**config.mk**
```make
export PLATFORM = ihp-sg13g2
export DESIGN_NAME = updown_counter_mod_flat
export DESIGN_NICKNAME = d
export VERILOG_FILES = /design/src/rtl/updown_counter_mod_pkg.sv /design/src/rtl/updown_counter_mod_if.sv /design/src/rtl/updown_counter_next.sv /design/src/rtl/updown_counter_mod.sv /design/src/flat_wrapper.sv
export SDC_FILE = /design/constraint.sdc
export NUM_CORES = 1
export LEC_CHECK = 0
export BUFFER_PORTS_ARGS = -buffer_cell sg13g2_buf_2
export CAP_MARGIN = 40
export CORE_AREA = 18 18 90 93
export CTS_CLUSTER_SIZE = 8
export DETAILED_ROUTE_END_ITERATION = 10
export DIE_AREA = 0 0 108 111
export GPL_TIMING_DRIVEN = 0
export PLACE_DENSITY = 0.9
export SYNTH_ARGS = -nofsm -noshare
export SYNTH_HDL_FRONTEND = slang
export SYNTH_HIERARCHICAL = 1
export SYNTH_SLANG_ARGS = --single-unit
```
**constraint.sdc**
```tcl
create_clock -name clk -period 1.8 [get_ports clk]
set_clock_uncertainty 0.15 [all_clocks]
set_input_delay 0.09 -clock clk [delete_from_list [all_inputs] [get_ports clk]]
set_output_delay 0.09 -clock clk [all_outputs]
set_load 0.05 [all_outputs]
```
**src/rtl/updown_counter_mod_pkg.sv**
```systemverilog
// Shared types for the up/down counter: count direction and boundary behaviour.
package counter_pkg;

  typedef enum logic {
    DIR_DOWN = 1'b0,
    DIR_UP   = 1'b1
  } dir_e;

  typedef enum logic {
    MODE_WRAP = 1'b0,
    MODE_SAT  = 1'b1
  } bnd_mode_e;

endpackage

```
**src/rtl/updown_counter_mod_if.sv**
```systemverilog
// Control/status bundle of the up/down counter; master drives controls, slave is the counter.
interface updown_counter_mod_if #(
  parameter int unsigned WIDTH = 8
);

  logic             en;
  logic             mod;
  logic             sat;
  logic             load;
  logic [WIDTH-1:0] load_val;
  logic [WIDTH-1:0] limit;
  logic             clr_ovf;
  logic [WIDTH-1:0] count;
  logic             tc;
  logic             ovf;

  modport master (
    output en, mod, sat, load, load_val, limit, clr_ovf,
    input  count, tc, ovf
  );

  modport slave (
    input  en, mod, sat, load, load_val, limit, clr_ovf,
    output count, tc, ovf
  );

endinterface

```
**src/rtl/updown_counter_next.sv**
```systemverilog
// Combinational step of the counter: next value for one enabled step and whether a bound was hit.
module updown_counter_next
  import counter_pkg::*;
#(
  parameter int unsigned WIDTH = 8
) (
  input  logic [WIDTH-1:0] count,
  input  logic [WIDTH-1:0] limit,
  input  dir_e             dir,
  input  bnd_mode_e        mode,
  output logic [WIDTH-1:0] next_count,
  output logic             at_bound
);

  // Bound checks precede the add/subtract, so the WIDTH-bit value never rolls over natively.
  always_comb begin
    next_count = count;
    at_bound   = 1'b0;
    if (dir == DIR_UP) begin
      if (count >= limit) begin
        at_bound   = 1'b1;
        next_count = (mode == MODE_SAT) ? limit : '0;
      end else begin
        next_count = count + WIDTH'(1);
      end
    end else begin
      if (count == '0) begin
        at_bound   = 1'b1;
        next_count = (mode == MODE_SAT) ? '0 : limit;
      end else if (count > limit) begin
        // Pull back into range after limit was lowered below the current count.
        next_count = limit;
      end else begin
        next_count = count - WIDTH'(1);
      end
    end
  end

endmodule

```
**src/rtl/updown_counter_mod.sv**
```systemverilog
// Up/down modulo counter with load, wrap/saturate, terminal-count pulse and sticky overflow.
module updown_counter_mod
  import counter_pkg::*;
#(
  parameter int unsigned WIDTH   = 8,
  parameter int unsigned RST_VAL = 0
) (
  input logic                 clk,
  input logic                 rst,
  updown_counter_mod_if.slave bus
);

  localparam logic [WIDTH-1:0] RstCount = WIDTH'(RST_VAL);

  logic [WIDTH-1:0] count_q, count_d;
  logic             tc_q, tc_d;
  logic             ovf_q, ovf_d;
  logic [WIDTH-1:0] step_count;
  logic             step_bound;
  logic [WIDTH-1:0] load_clip;

  updown_counter_next #(
    .WIDTH (WIDTH)
  ) u_next (
    .count      (count_q),
    .limit      (bus.limit),
    .dir        (dir_e'(bus.mod)),
    .mode       (bnd_mode_e'(bus.sat)),
    .next_count (step_count),
    .at_bound   (step_bound)
  );

  assign load_clip = (bus.load_val > bus.limit) ? bus.limit : bus.load_val;

  always_comb begin
    count_d = count_q;
    tc_d    = 1'b0;
    if (bus.load) begin
      count_d = load_clip;
    end else if (bus.en) begin
      count_d = step_count;
      tc_d    = step_bound;
    end
    // A fresh terminal count beats a simultaneous clear.
    ovf_d = tc_d | (ovf_q & ~bus.clr_ovf);
  end

  always_ff @(posedge clk) begin
    if (rst) begin
      count_q <= RstCount;
      tc_q    <= 1'b0;
      ovf_q   <= 1'b0;
    end else begin
      count_q <= count_d;
      tc_q    <= tc_d;
      ovf_q   <= ovf_d;
    end
  end

  assign bus.count = count_q;
  assign bus.tc    = tc_q;
  assign bus.ovf   = ovf_q;

  a_ctrl_known: assert property (@(posedge clk) !rst |-> !$isunknown({bus.mod, bus.en, bus.load}));

  a_count_in_range: assert property (@(posedge clk)
    $past(!rst && (bus.load || bus.en)) |-> bus.count <= $past(bus.limit));

  a_tc_pulse: assert property (@(posedge clk)
    (bus.tc && $past(bus.tc)) |-> $past(bus.en && !bus.load && !rst));

endmodule

```
**src/flat_wrapper.sv**
```systemverilog
// flat-port wrapper written by rule: the top's interface ports become plain ports
module updown_counter_mod_flat import counter_pkg::*;
#(
  parameter int unsigned WIDTH   = 8,
  parameter int unsigned RST_VAL = 0
)
  (clk, rst, bus_en, bus_mod, bus_sat, bus_load, bus_load_val, bus_limit, bus_clr_ovf, bus_count, bus_tc, bus_ovf);
  updown_counter_mod_if #(.WIDTH(WIDTH)) bus_i ();
  input logic clk;
  input logic rst;
  input wire logic [$bits(bus_i.en)-1:0] bus_en;
  input wire logic [$bits(bus_i.mod)-1:0] bus_mod;
  input wire logic [$bits(bus_i.sat)-1:0] bus_sat;
  input wire logic [$bits(bus_i.load)-1:0] bus_load;
  input wire logic [$bits(bus_i.load_val)-1:0] bus_load_val;
  input wire logic [$bits(bus_i.limit)-1:0] bus_limit;
  input wire logic [$bits(bus_i.clr_ovf)-1:0] bus_clr_ovf;
  output wire logic [$bits(bus_i.count)-1:0] bus_count;
  output wire logic [$bits(bus_i.tc)-1:0] bus_tc;
  output wire logic [$bits(bus_i.ovf)-1:0] bus_ovf;
  assign bus_i.en = bus_en;
  assign bus_i.mod = bus_mod;
  assign bus_i.sat = bus_sat;
  assign bus_i.load = bus_load;
  assign bus_i.load_val = bus_load_val;
  assign bus_i.limit = bus_limit;
  assign bus_i.clr_ovf = bus_clr_ovf;
  assign bus_count = bus_i.count;
  assign bus_tc = bus_i.tc;
  assign bus_ovf = bus_i.ovf;
  updown_counter_mod #(.WIDTH(WIDTH), .RST_VAL(RST_VAL)) u_core (.clk(clk), .rst(rst), .bus(bus_i));
endmodule
```
* Word level (Yosys, flattened, before mapping) *
Index checks and enable logic that the tools add are counted.

operators by class
  reduce and logical (&&, ||, !) cells = 2
  multiplexer cells = 14
  add/sub/neg operators = 2
  magnitude comparators = 3
  bitwise logic cells = 3

operators by type and width
  operator                                          count
  2-to-1 mux 8 bit                                  9
  greater-than comparator 8 bit                     2
  adder 8 x 1 -> 8 bit, second input constant       1
  greater-or-equal comparator 8 bit                 1
  logical NOT 8 bit                                 1
  subtractor 8 x 1 -> 8 bit, second input constant  1
  2-to-1 mux 1 bit                                  5
  nonzero test 2 bit                                1
  bitwise AND 1 bit                                 1
  NOT 1 bit                                         1
  bitwise OR 1 bit                                  1

word-level totals
  input port bits = 23
  output and inout bits = 10
  register bits after elaboration = 10

* Longest topological paths before layout *
Gate-level depths: netlist of the first run.

  depth in word-level cells = 6
  mapped depth = 12
  mapped depth without buffers = 10

* Hierarchy *
Netlist of the first run, hierarchy kept.

modules (own cells, without submodules)
  module               area an instance (µm²)  cells each  instances
  updown_counter_mod   1,482.4                 102         1
  updown_counter_next  1,444.2                 131         1

* Least setup slack after synthesis of the first run *
OpenSTA, ideal clock, no wires.

  path kind = flip-flop to flip-flop
  from = register u_core.count_q[6], in the netlist u_core/bus.count[6]
  to = register u_core.count_q[6], in the netlist u_core/bus.count[6]
  required time = 1.521 ns
  arrival time = 1.613 ns
  setup slack = -0.092 ns
  cell stages (with the launch flop) = 12
  cell sequence = dfrbpq_1 > buf_16 > xnor2_1 > nand4_1 > nor4_2 > a21o_2 > o21ai_1 > a221oi_1 > a21o_1 > mux2_1 > o21ai_1 > nor3_1

on the way
  longest elaborated chain between the ends = 6
  elaborated cells between the ends (all ways) = 11
  classes of those cells = add/sub (2); order compare (2); mux (6); reduce/logical (1)

RTL lines
  element                                                                            RTL line                                              text
  from (decl)                                                                        updown_counter_mod.sv:15                              logic [WIDTH-1:0] count_q, count_d;
  from (signal assigned)                                                             updown_counter_mod.sv:50                              count_q <= RstCount;
  from (signal assigned)                                                             updown_counter_mod.sv:54                              count_q <= count_d;
  subtractor 8 x 1 -> 8 bit / greater-than comparator 8 bit (equally long branches)  updown_counter_next.sv:34, updown_counter_next.sv:30
  2-to-1 mux 8 bit                                                                   updown_counter_next.sv:30                             end else if (count > limit) begin
  2-to-1 mux 8 bit                                                                   updown_counter_next.sv:27                             if (count == '0) begin
  2-to-1 mux 8 bit *                                                                 updown_counter_next.sv:19                             if (dir == DIR_UP) begin
  via u_core.step_count[6]                                                           updown_counter_mod.sv:18                              logic [WIDTH-1:0] step_count;
  2-to-1 mux 8 bit *                                                                 updown_counter_mod.sv:40                              end else if (bus.en) begin
  2-to-1 mux 8 bit *                                                                 updown_counter_mod.sv:38                              if (bus.load) begin

Mark *: on every way through the listed nets, which the timed path passes. The rest lies on a longest branch. The select of a mux whose other input is x is not followed.
A chain may end at the register's enable or synchronous reset.

* Worst setup path in the final report of the first run *
  from = register u_core.count_q[5], in the netlist u_core/bus.count[5]
  to = register u_core.count_q[6], in the netlist u_core/bus.count[6]

The elaborated chain is that of the path after synthesis.

==> results of run 1 <==
-- power by group --
group	switching, mW	internal [mW]
registers	0.0173	0.329
logic	0.262	0.246
clock network	0.0458	0.0611
-- sequential cells by signal, indices dropped and copies added (netlist names) --
signal and count:
u_core/bus.count 8, u_core/bus.ovf 1, u_core/bus.tc 1
-- critical path, delay by kind of cell, from the launching register on --
| kind | cells | cell delay [ns] |
|---|---|---|
| buf+inv | 5 | 0.42 |
| mux | 1 | 0.14 |
| simple gates | 4 | 0.45 |
| compound gates | 4 | 0.41 |
| flops | 1 | 0.20 |
-- metrics by stage --
step                      util (%)  total power [mW]  TNS, ns  cell area, um2
after floorplan                  -             0.666        0            3000
after global placement        63.4             0.751   -0.271            3260
after detailed placement      64.7             0.770    -2.41            3320
after CTS                     69.1             0.914        0            3550
after global routing          73.0              1.02    -1.07            3750
final                         73.0             0.961   -0.178            3750
-- cells in the final DEF, fill, tap and decap left out, types with 8 or more instances in the layout --
master,count
nand2_1,15
nand2b_1,17
buf_2,33
nand3_1,12
nor2_1,9
a21o_1,8
xor2_1,8
mux2_1,18
a21oi_1,15
buf_1,37
inv_1,12
tiehi,10
o21ai_1,16
xnor2_1,11
-- metal layers --
metal   vias up  routed length [um]  GRT usage [%]
Metal1      981                   -              -
Metal2      894                3690           22.7
Metal3      125                2770           10.5
Metal4        0                 651          0.450
Metal5        -                   0              0
-- cell type report --
cell class | count | share of cell area [%]
multi-input cells | 197 | 60.3
repair buffers | 68 | 17.1
flip-flops and latches | 10 | 13.3
plain buffers | 11 | 4.21
inverters | 13 | 1.93
tie cells | 10 | 1.93
clock buffers | 3 | 1.16
-- how the worst max path moves through the flow --
stage | from | end | slack [ns] | cells past startpoint
after global placement | u_core/bus.count[6] | u_core/bus.count[5] | -0.1 | 11
after global routing | u_core/bus.count[6] | u_core/bus.count[6] | -0.20 | 13
final | u_core/bus.count[5] | u_core/bus.count[6] | -0.08 | 14
after CTS | u_core/bus.count[0] | u_core/bus.count[1] | 0.002 | 14
after floorplan | u_core/bus.count[5] | u_core/bus.count[5] | 0.01 | 11
after detailed placement | u_core/bus.count[0] | u_core/bus.count[1] | -0.37 | 14
-- cells by family after synthesis --
logic type / synth area share, %
AOI/OAI and AO/OA: 19.2
DFF: 16.7
xor gates and xnor gates: 9.42
buffers and inverters: 7.87
muxes: 11.2
and+or+nand+nor: 35.3
other: 0.248
-- what timing repair did --
item	CTS	global route
hold buffers	1	0
gates resized for setup	16	15
setup buffers	11	19
endpoints found under the hold margin	1	0
setup endpoints to repair	8	8
pin swaps	16	24
==> results.ini, run 1 <==
[setup_path]
required_ns = 1.70
rr_startpoint = u_core/bus.count[5]
crit_slowest_cell = dfrbpq_2
worstReg2RegEnd = u_core/bus.count[6]
end_kind = register
reg2reg_slack_ns = -0.08
crit_arrival_ns = 1.78
crit_fanout = 8
path_cells = buf_8 -> buf_8 -> nand2b_2 -> nand4_1 -> nor4_2 -> buf_2 -> buf_2 -> buf_1 -> a21o_1 -> a221oi_1 -> a21o_1 -> mux2_1 -> o21ai_1 -> nor3_2
critPathKind = register to register
critical_path.max_stage_delay_ns = 0.20
critPathLaunchType = register
reg2regPathDepth = 14

[sta]
finalCriticalPeriod_ns = 1.88
report.final.hold_viol_count = 0
rsz0062_at_grt = true
final_max_slew_viol_count = 0
maxSlewHeadroom_pct = 91.5
holdWs_ns = 0.0193
finalSetupViolations = 7
fmax_mhz = 531
worst_pin_slew_ns = 0.214
worst_slack_ns = -0.0835
drv_fanout = 0
fin_crit_sh_pct = 105

[logic_synthesis]
synth_area_mm2 = 0.00293
avgSynthCellArea_um2 = 12.6
synth_commonest_cells = a21oi_1, mux2_1, nand2b_1
netlist.area_leader.share_pct = 16.7
synthTopCellsByArea = dfrbpq_1, mux2_1, a21oi_1, nand2b_1, xnor2_1
synth_area_leader_cell = dfrbpq_1
ys_warn_count = 5
synth_flop_cell = dfrbpq_1
synth_seq_cells = 10
ys_seq_area_share_pct = 16.7
ys_types = 39
netlist_instances = 233

[layout]
multiInputGateArea_mm2 = 0.00226
regArea_um2 = 501
fillers = 232
layout.cells.non_filler = 312
n_antenna_cell = 0
nets = 337
syn_to_final_growth_pct = 28.2
drive_gt1_share_pct = 24.7

[drt]
vias = 2000
antenna_left = 0
drt_iter0_markers = 191
routedWlPerCell_um = 22.8
drc = 0
drtPass1Iterations = 4
via_per_inst = 6.41
wirelength_mm = 7.11

[clock_network]
cts_tree = built
cts_root_buffer = buf_4
cts_buffer_depth = 2
clkSinkCount = 10
clk_latency_ns = 0.17
h-tree-depth = 1
cts_buffers = 3
path_clk_slew_ns = 0.04

[die]
io-pin-count = 33
die_h_um = 111
core_mm2 = 0.00514
rows = 19
die_w_um = 108
dieArea_mm2 = 0.0120
initial_core_util_pct = 57.0
well_tap_count = 0

[run_status]
violations = negative setup slack
outcome = complete, but fails checks

[global_routing]
grt_start_max_net_pins = 9
grt_pass1_wl_mm = 11.3
antenna_found_initial = 0
grtUsageTotal_pct = 7.94
grt-ovfl-total = 0
grt_pass1_vias = 1865

[pwr]
vdd_drop_max_uv = 4280
power.density_mw_per_mm2 = 256
power.leakage_nw = 117

[min_path]
hold_path.class = primary input to register
worstHoldStart = bus_clr_ovf
holdPathEnd = u_core/bus.ovf
whs_path_depth = 3

[place]
dp.cells = 280
dp_hpwl_mm = 5.34
pre_cts_slack_ns = -0.365
place.gp.congestion = 0.500
io_buffers = 29

[run]
max_cap_viol_count = 0

Note: power is estimated with default switching activity, not from simulation.
==> run 2, diff against run 1 <==
--- a/config.mk
+++ b/config.mk
@@ -7,12 +7,13 @@
 export LEC_CHECK = 0
 export BUFFER_PORTS_ARGS = -buffer_cell sg13g2_buf_2
 export CAP_MARGIN = 40
-export CORE_AREA = 18 18 90 93
+export CORE_AREA = 18 18 94 97
 export CTS_CLUSTER_SIZE = 8
 export DETAILED_ROUTE_END_ITERATION = 10
-export DIE_AREA = 0 0 108 111
+export DIE_AREA = 0 0 112 115
 export GPL_TIMING_DRIVEN = 0
-export PLACE_DENSITY = 0.9
+export PLACE_DENSITY = 0.86
+export SETUP_SLACK_MARGIN = 0.5
 export SYNTH_ARGS = -nofsm -noshare
 export SYNTH_HDL_FRONTEND = slang
 export SYNTH_HIERARCHICAL = 1
==> constraint.sdc (replaced) <==
create_clock -name clk -period 1.5 [get_ports clk]
set_clock_uncertainty 0.15 [all_clocks]
set_input_delay 0.075 -clock clk [delete_from_list [all_inputs] [get_ports clk]]
set_output_delay 0.075 -clock clk [all_outputs]
set_load 0.05 [all_outputs]
==> run 2 against run 1 <==
The run still ends with negative setup slack unresolved. Sequential cell count unchanged. Via count shrank 3.7%. Combinational power grew 19%. Total power up 20%. Design area shrank 0.53%. Highest routed layer is now Metal5.
==> results.ini, run 2 (synthesized netlist as in run 1, its figures left out) <==
[run_status]
outcome = complete, but fails checks
violations = negative setup slack

[setup_path]
required_ns = 1.40  ; -0.30 ns
rr_startpoint = u_core/bus.count[5]
critPathKind = register to register
cp_num_buf_inv = 4  ; -1
crit_fanout = 8  ; unchanged
crit_arrival_ns = 1.83  ; +0.05 ns
path_cells = buf_8 -> buf_16 -> nand2b_1 -> nand4_1 -> nor4_2 -> a21o_2 -> buf_1 -> o21ai_1 -> buf_1 -> a221oi_1 -> a21oi_1 -> mux2_1 -> o21ai_1 -> nor3_1
critical_path.max_stage_delay_ns = 0.19  ; about the same
critical_path.startpoint = u_core/bus.count[5]
end_kind = register
crit_slowest_cell = dfrbpq_2
path_delay_family = compound AO/OA/AOI/OAI gates
critPathLaunchType = register

[sta]
fin_crit_sh_pct = 129  ; +24 points
worst_pin_slew_ns = 0.274  ; +0.0604 ns
drv_fanout = 0  ; unchanged
finalSetupViolations = 10  ; +3
worst_slack_ns = -0.433  ; -0.349 ns
fmax_mhz = 517  ; -2.5%
final_max_slew_viol_count = 0  ; unchanged
rsz0062_at_grt = true
holdWs_ns = 0.00934  ; -0.00995 ns
finalCriticalPeriod_ns = 1.93  ; +0.0492 ns
report.final.hold_viol_count = 0  ; unchanged
maxSlewHeadroom_pct = 89.1  ; -2.4 points

[pwr]
power.density_mw_per_mm2 = 309  ; +20%
power_mw = 1.15  ; +20%
vdd_drop_max_uv = 1810  ; -58%
power.leakage_nw = 142  ; +22%

[layout]
syn_to_final_growth_pct = 27.5
multiInputGateArea_mm2 = 0.00223  ; -1.5%
nets = 334  ; -0.89%
drive_gt1_share_pct = 23.0  ; -1.7 points
top_register = u_core/bus.count
n_antenna_cell = 0  ; unchanged
post-route-util_pct = 65.5  ; -7.5 points
regArea_um2 = 504  ; +0.72%
fillers = 323  ; +39%
mostFrequentLayoutCells = buf_1, buf_2, mux2_1, nand2b_1, a21oi_1
final_common_cell = buf_1
largest_reg_flops = 8  ; unchanged

[clock_network]
cts_root_buffer = buf_4
cts_buffer_depth = 2  ; unchanged
clkSinkCount = 10  ; unchanged
clk_latency_ns = 0.17  ; about the same
cts_buffers = 3  ; unchanged
path_clk_slew_ns = 0.04  ; about the same
h-tree-depth = 1  ; unchanged
cts_tree = built

[global_routing]
grt-ovfl-total = 0  ; unchanged
grt_pass1_vias = 1874  ; +0.48%
grtUsageTotal_pct = 7.95  ; +0.0099 points
grt_start_max_net_pins = 9  ; unchanged
grt_pass1_wl_mm = 11.6  ; +3.0%
antenna_found_initial = 0  ; unchanged

[die]
die_w_um = 112  ; +3.7%
io-pin-count = 33  ; unchanged
dieArea_mm2 = 0.0129  ; +7.4%
well_tap_count = 0  ; unchanged
core_mm2 = 0.00570  ; +11%
rows = 20  ; +1
die_h_um = 115  ; +3.6%
initial_core_util_pct = 51.4  ; -5.6 points

[min_path]
worstHoldStart = rst
hold_path.class = primary input to register

[place]
pre_cts_slack_ns = -0.699  ; -0.334 ns
place.gp.congestion = 0.565  ; +13%
io_buffers = 29  ; unchanged
dp_hpwl_mm = 5.58  ; +4.6%

[drt]
vias = 1927  ; -3.7%
drt_iter0_markers = 181  ; -5.2%
wl_metal2_mm = 3.85  ; +4.3%
drc = 0  ; unchanged
route.metal3.wl_mm = 3.03  ; +9.4%
metal4_length_um = 421  ; -35%
wirelength_mm = 7.32  ; +2.9%
antenna_left = 0  ; unchanged
drtPass1Iterations = 4  ; unchanged
via_per_inst = 6.24  ; -2.7%
routedWlPerCell_um = 23.7  ; +3.9%

[run]
max_cap_viol_count = 0  ; unchanged

==> run 2: cell types whose count changed in the layout (fill, tap and decap cells not counted), moves of 2 or more <==
cell,previous run,this run
a21oi_1,15,17
buf_2,33,30
nor3_2,5,3
a21oi_2,4,2
dfrbpq_1,4,2
buf_1,37,35
nor3_1,6,8
dfrbpq_2,6,8
==> run 2: final timing paths <==
kind                              end  slack, ns  depth (start not counted)
hold / removal         u_core/bus.ovf      0.009                          3
setup / recovery  u_core/bus.count[4]      -0.43                         14
hold reg to reg        u_core/bus.ovf       0.17                          1
setup reg to reg  u_core/bus.count[4]      -0.43                         14
==> run 2: metal layers <==
layer | part of all wire, % | track usage, % | up-vias
Metal3 | 41 | 11.8 | 77
Metal1 | - | - | 979
Metal5 | 0.22 | 0 | -
Metal2 | 53 | 20.9 | 869
Metal4 | 5.8 | 0.544 | 2
==> run 2: cell type report <==
cell class	count	area share, %
plain buffers	12	4.62
clock buffers	3	1.17
inverters	13	1.94
multi-input cells	197	59.7
flip-flops and latches	10	13.5
tie cells	10	1.94
repair buffers	64	17.1
==> run 2: tightest hold or removal path, stage by stage <==
cell and delay [ns]:
buf_2 0.07, nor2_1 0.04, a21o_1 0.11
==> run 2: metrics by stage <==
stage,setup TNS [ns],area [um2],instances
after floorplan,-1.29,3010,242
after global placement,-2.12,3270,271
after detailed placement,-5.33,3340,280
after CTS,-2.44,3680,303
after global routing,-4.65,3730,309
final,-3.38,3730,309
==> run 2: what timing repair did <==
| action | CTS | global route |
|---|---|---|
| resized for setup | 18 | 1 |
| endpoints found under the setup margin | 10 | 10 |
| hold buffers | 2 | 0 |
| setup buffers | 18 | 6 |
| hold endpoints to repair | 2 | 0 |
| pin swaps | 22 | 2 |
==> run 2: power by group <==
group | internal (mW) | switching [mW]
clock | 0.0733 | 0.0561
combinational | 0.293 | 0.313
sequential | 0.396 | 0.0195
total | 0.763 | 0.389
==> run 3, diff against run 2 <==
--- a/config.mk
+++ b/config.mk
@@ -7,10 +7,10 @@
 export LEC_CHECK = 0
 export BUFFER_PORTS_ARGS = -buffer_cell sg13g2_buf_2
 export CAP_MARGIN = 40
-export CORE_AREA = 18 18 94 97
+export CORE_AREA = 18 18 98 93
 export CTS_CLUSTER_SIZE = 8
 export DETAILED_ROUTE_END_ITERATION = 10
-export DIE_AREA = 0 0 112 115
+export DIE_AREA = 0 0 116 111
 export GPL_TIMING_DRIVEN = 0
 export PLACE_DENSITY = 0.86
 export SETUP_SLACK_MARGIN = 0.5
==> run 3 against run 2 <==
The run still ends with negative setup slack unresolved. Non-clock buffer count up 4. Core utilization rose by 1.8 points. Cell count is 1.3% higher. Sequential share of layout area shrank 0.43 points. Critical endpoint is now u_core/bus.count[3]. Highest routed layer is now Metal4.
==> results.ini, run 3 (synthesized netlist as in run 1, its figures left out) <==
[die]
initial_core_util_pct = 51.1  ; -0.23 points
die_h_um = 111  ; -3.5%
rows = 19  ; -5.0%
io-pin-count = 33  ; unchanged
core_mm2 = 0.00572  ; +0.45%
well_tap_count = 0  ; unchanged
dieArea_mm2 = 0.0129  ; about the same
die_w_um = 116  ; +3.6%

[pwr]
vdd_drop_max_uv = 1380  ; -24%
power_frac_comb_pct = 54.7  ; +2.1 points
power.leakage_nw = 143  ; +0.73%
internal_power_mw = 0.790  ; +3.5%
p_seq_share_pct = 34.7  ; -1.4 points
p_sw_mw = 0.414  ; +6.4%
swShare_pct = 34.4  ; +0.61 points
power.density_mw_per_mm2 = 312  ; +1.2%
p_clk_share_pct = 10.6  ; -0.6 points

[sta]
worst_pin_slew_ns = 0.227  ; -0.0473 ns
report.final.hold_viol_count = 0  ; unchanged
maxSlewHeadroom_pct = 91.0  ; +1.9 points
drv_fanout = 0  ; unchanged
rsz0062_at_grt = true
finalSetupViolations = 9  ; -1
fin_crit_sh_pct = 125  ; -4.1 points
fmax_mhz = 534  ; +3.3%
finalCriticalPeriod_ns = 1.87  ; -0.0608 ns
final_max_slew_viol_count = 0  ; unchanged
worst_slack_ns = -0.372  ; +0.0608 ns

[setup_path]
critPathLaunchType = register
end_kind = register
crit_arrival_ns = 1.76  ; -0.07 ns
crit_fanout = 4  ; -4
worstReg2RegEnd = u_core/bus.count[3]
rr_startpoint = u_core/bus.count[6]
reg2reg_slack_ns = -0.37  ; +0.06 ns
reg2regPathDepth = 13  ; -1
required_ns = 1.39  ; about the same
critPathKind = register to register

[place]
dp.cells = 280  ; unchanged
place.gp.congestion = 0.542  ; -4.1%
io_buffers = 29  ; unchanged
dp_hpwl_mm = 5.50  ; -1.5%

[layout]
mostFrequentLayoutCells = buf_2, buf_1, mux2_1, nand2b_1, o21ai_1
nets = 338  ; +1.2%
drive_gt1_share_pct = 27.2  ; +4.2 points
n_antenna_cell = 0  ; unchanged
largest_reg_flops = 8  ; unchanged
fillers = 297  ; -8.0%
post-route-util_pct = 67.3  ; +1.8 points
top_register = u_core/bus.count
layout.cells.non_filler = 313  ; +1.3%
syn_to_final_growth_pct = 31.7

[clock_network]
clkSinkCount = 10  ; unchanged
cts_root_buffer = buf_4
cts_buffers = 3  ; unchanged
clk_latency_ns = 0.17  ; about the same
h-tree-depth = 1  ; unchanged
cts_tree = built
path_clk_slew_ns = 0.04  ; about the same
cts_buffer_depth = 2  ; unchanged

[global_routing]
antenna_found_initial = 0  ; unchanged
grt_pass1_vias = 1850  ; -1.3%
grtUsageTotal_pct = 7.90  ; -0.049 points
grt_pass1_wl_mm = 11.8  ; +1.7%
grt-ovfl-total = 0  ; unchanged
grt_start_max_net_pins = 9  ; unchanged

[min_path]
hold_path.class = primary input to register
whs_path_depth = 3  ; unchanged
holdPathEnd = u_core/bus.count[7]
worstHoldStart = bus_load_val[7]

[run]
max_cap_viol_count = 0  ; unchanged

[drt]
via_per_inst = 6.47  ; +3.7%
drc = 0  ; unchanged
drtPass1Iterations = 4  ; unchanged
antenna_left = 0  ; unchanged
wirelength_mm = 7.88  ; +7.7%
routedWlPerCell_um = 25.2  ; +6.3%
vias = 2025  ; +5.1%
drt_iter0_markers = 268  ; +48%

[run_status]
violations = negative setup slack
outcome = complete, but fails checks

## run 3: how the worst max path moves through the flow
| stage | from | endpoint | slack [ns] | cells after the start |
|---|---|---|---|---|
| floorplan | u_core/bus.count[6] | u_core/bus.count[6] | -0.19 | 11 |
| global placement | u_core/bus.count[5] | u_core/bus.count[6] | -0.32 | 11 |
| detailed placement | u_core/bus.count[0] | u_core/bus.count[6] | -0.64 | 14 |
| CTS | u_core/bus.count[6] | u_core/bus.count[6] | -0.31 | 11 |
| global route | u_core/bus.count[0] | u_core/bus.count[0] | -0.47 | 14 |
| finish | u_core/bus.count[6] | u_core/bus.count[3] | -0.37 | 13 |
## run 3: power groups by stage
stage          sequential, mW  combinational (mW)  clock [mW]
4_1_cts                 0.415               0.592       0.132
2_1_floorplan           0.459               0.346           0
3_3_place_gp            0.423               0.489           0
5_1_grt                 0.419               0.705       0.141
3_5_place_dp            0.420               0.513           0
6_report                0.417               0.658       0.128
## run 3: cell type report
cell class,instances,area (um2),area share (%)
multi-input cells,197,2280,59.2
clock buffers,3,43.5,1.13
plain buffers,12,181,4.71
tie cells,10,72.6,1.88
repair buffers,68,699,18.1
flip-flops and latches,10,504,13.1
inverters,13,72.6,1.88
## run 3: layer usage
layer	GRT usage (%)	routed length, um	vias to the layer above
Metal4	0.0375	583	0
Metal2	21.4	4070	935
Metal1	-	-	980
Metal5	0	0	-
Metal3	11.6	3230	110
## run 3: worst max-delay path, stage by stage, from the launching register on
cell and delay [ns]:
dfrbpq_2 0.21, buf_16 0.08, buf_2 0.08, xor2_1 0.10, a21oi_1 0.04, a22oi_1 0.14
nand3_1 0.16, buf_2 0.12, nand2_2 0.06, mux2_1 0.18, a22oi_1 0.12, mux2_1 0.14
o21ai_1 0.07, nor3_1 0.10
## run 3: repair_timing
item,4_1_cts,5_1_grt
resized for setup,21,15
hold endpoints to repair,2,0
hold buffers,2,0
setup endpoints to repair,10,10
pin swaps,21,23
setup buffers,21,7
## run 3: per-stage QoR
step | setup TNS (ns) | area (um2) | setup WS (ns) | power, mW | hold WS [ns]
after global placement | -2.11 | 3270 | -0.320 | 0.912 | 0.0638
after detailed placement | -5.17 | 3340 | -0.644 | 0.932 | 0.0653
after floorplan | -1.29 | 3010 | -0.187 | 0.804 | -0.0163
after CTS | -2.32 | 3710 | -0.312 | 1.14 | 0.0178
final | -2.54 | 3850 | -0.372 | 1.20 | 0.0345
after global routing | -3.52 | 3850 | -0.471 | 1.27 | 0.0449
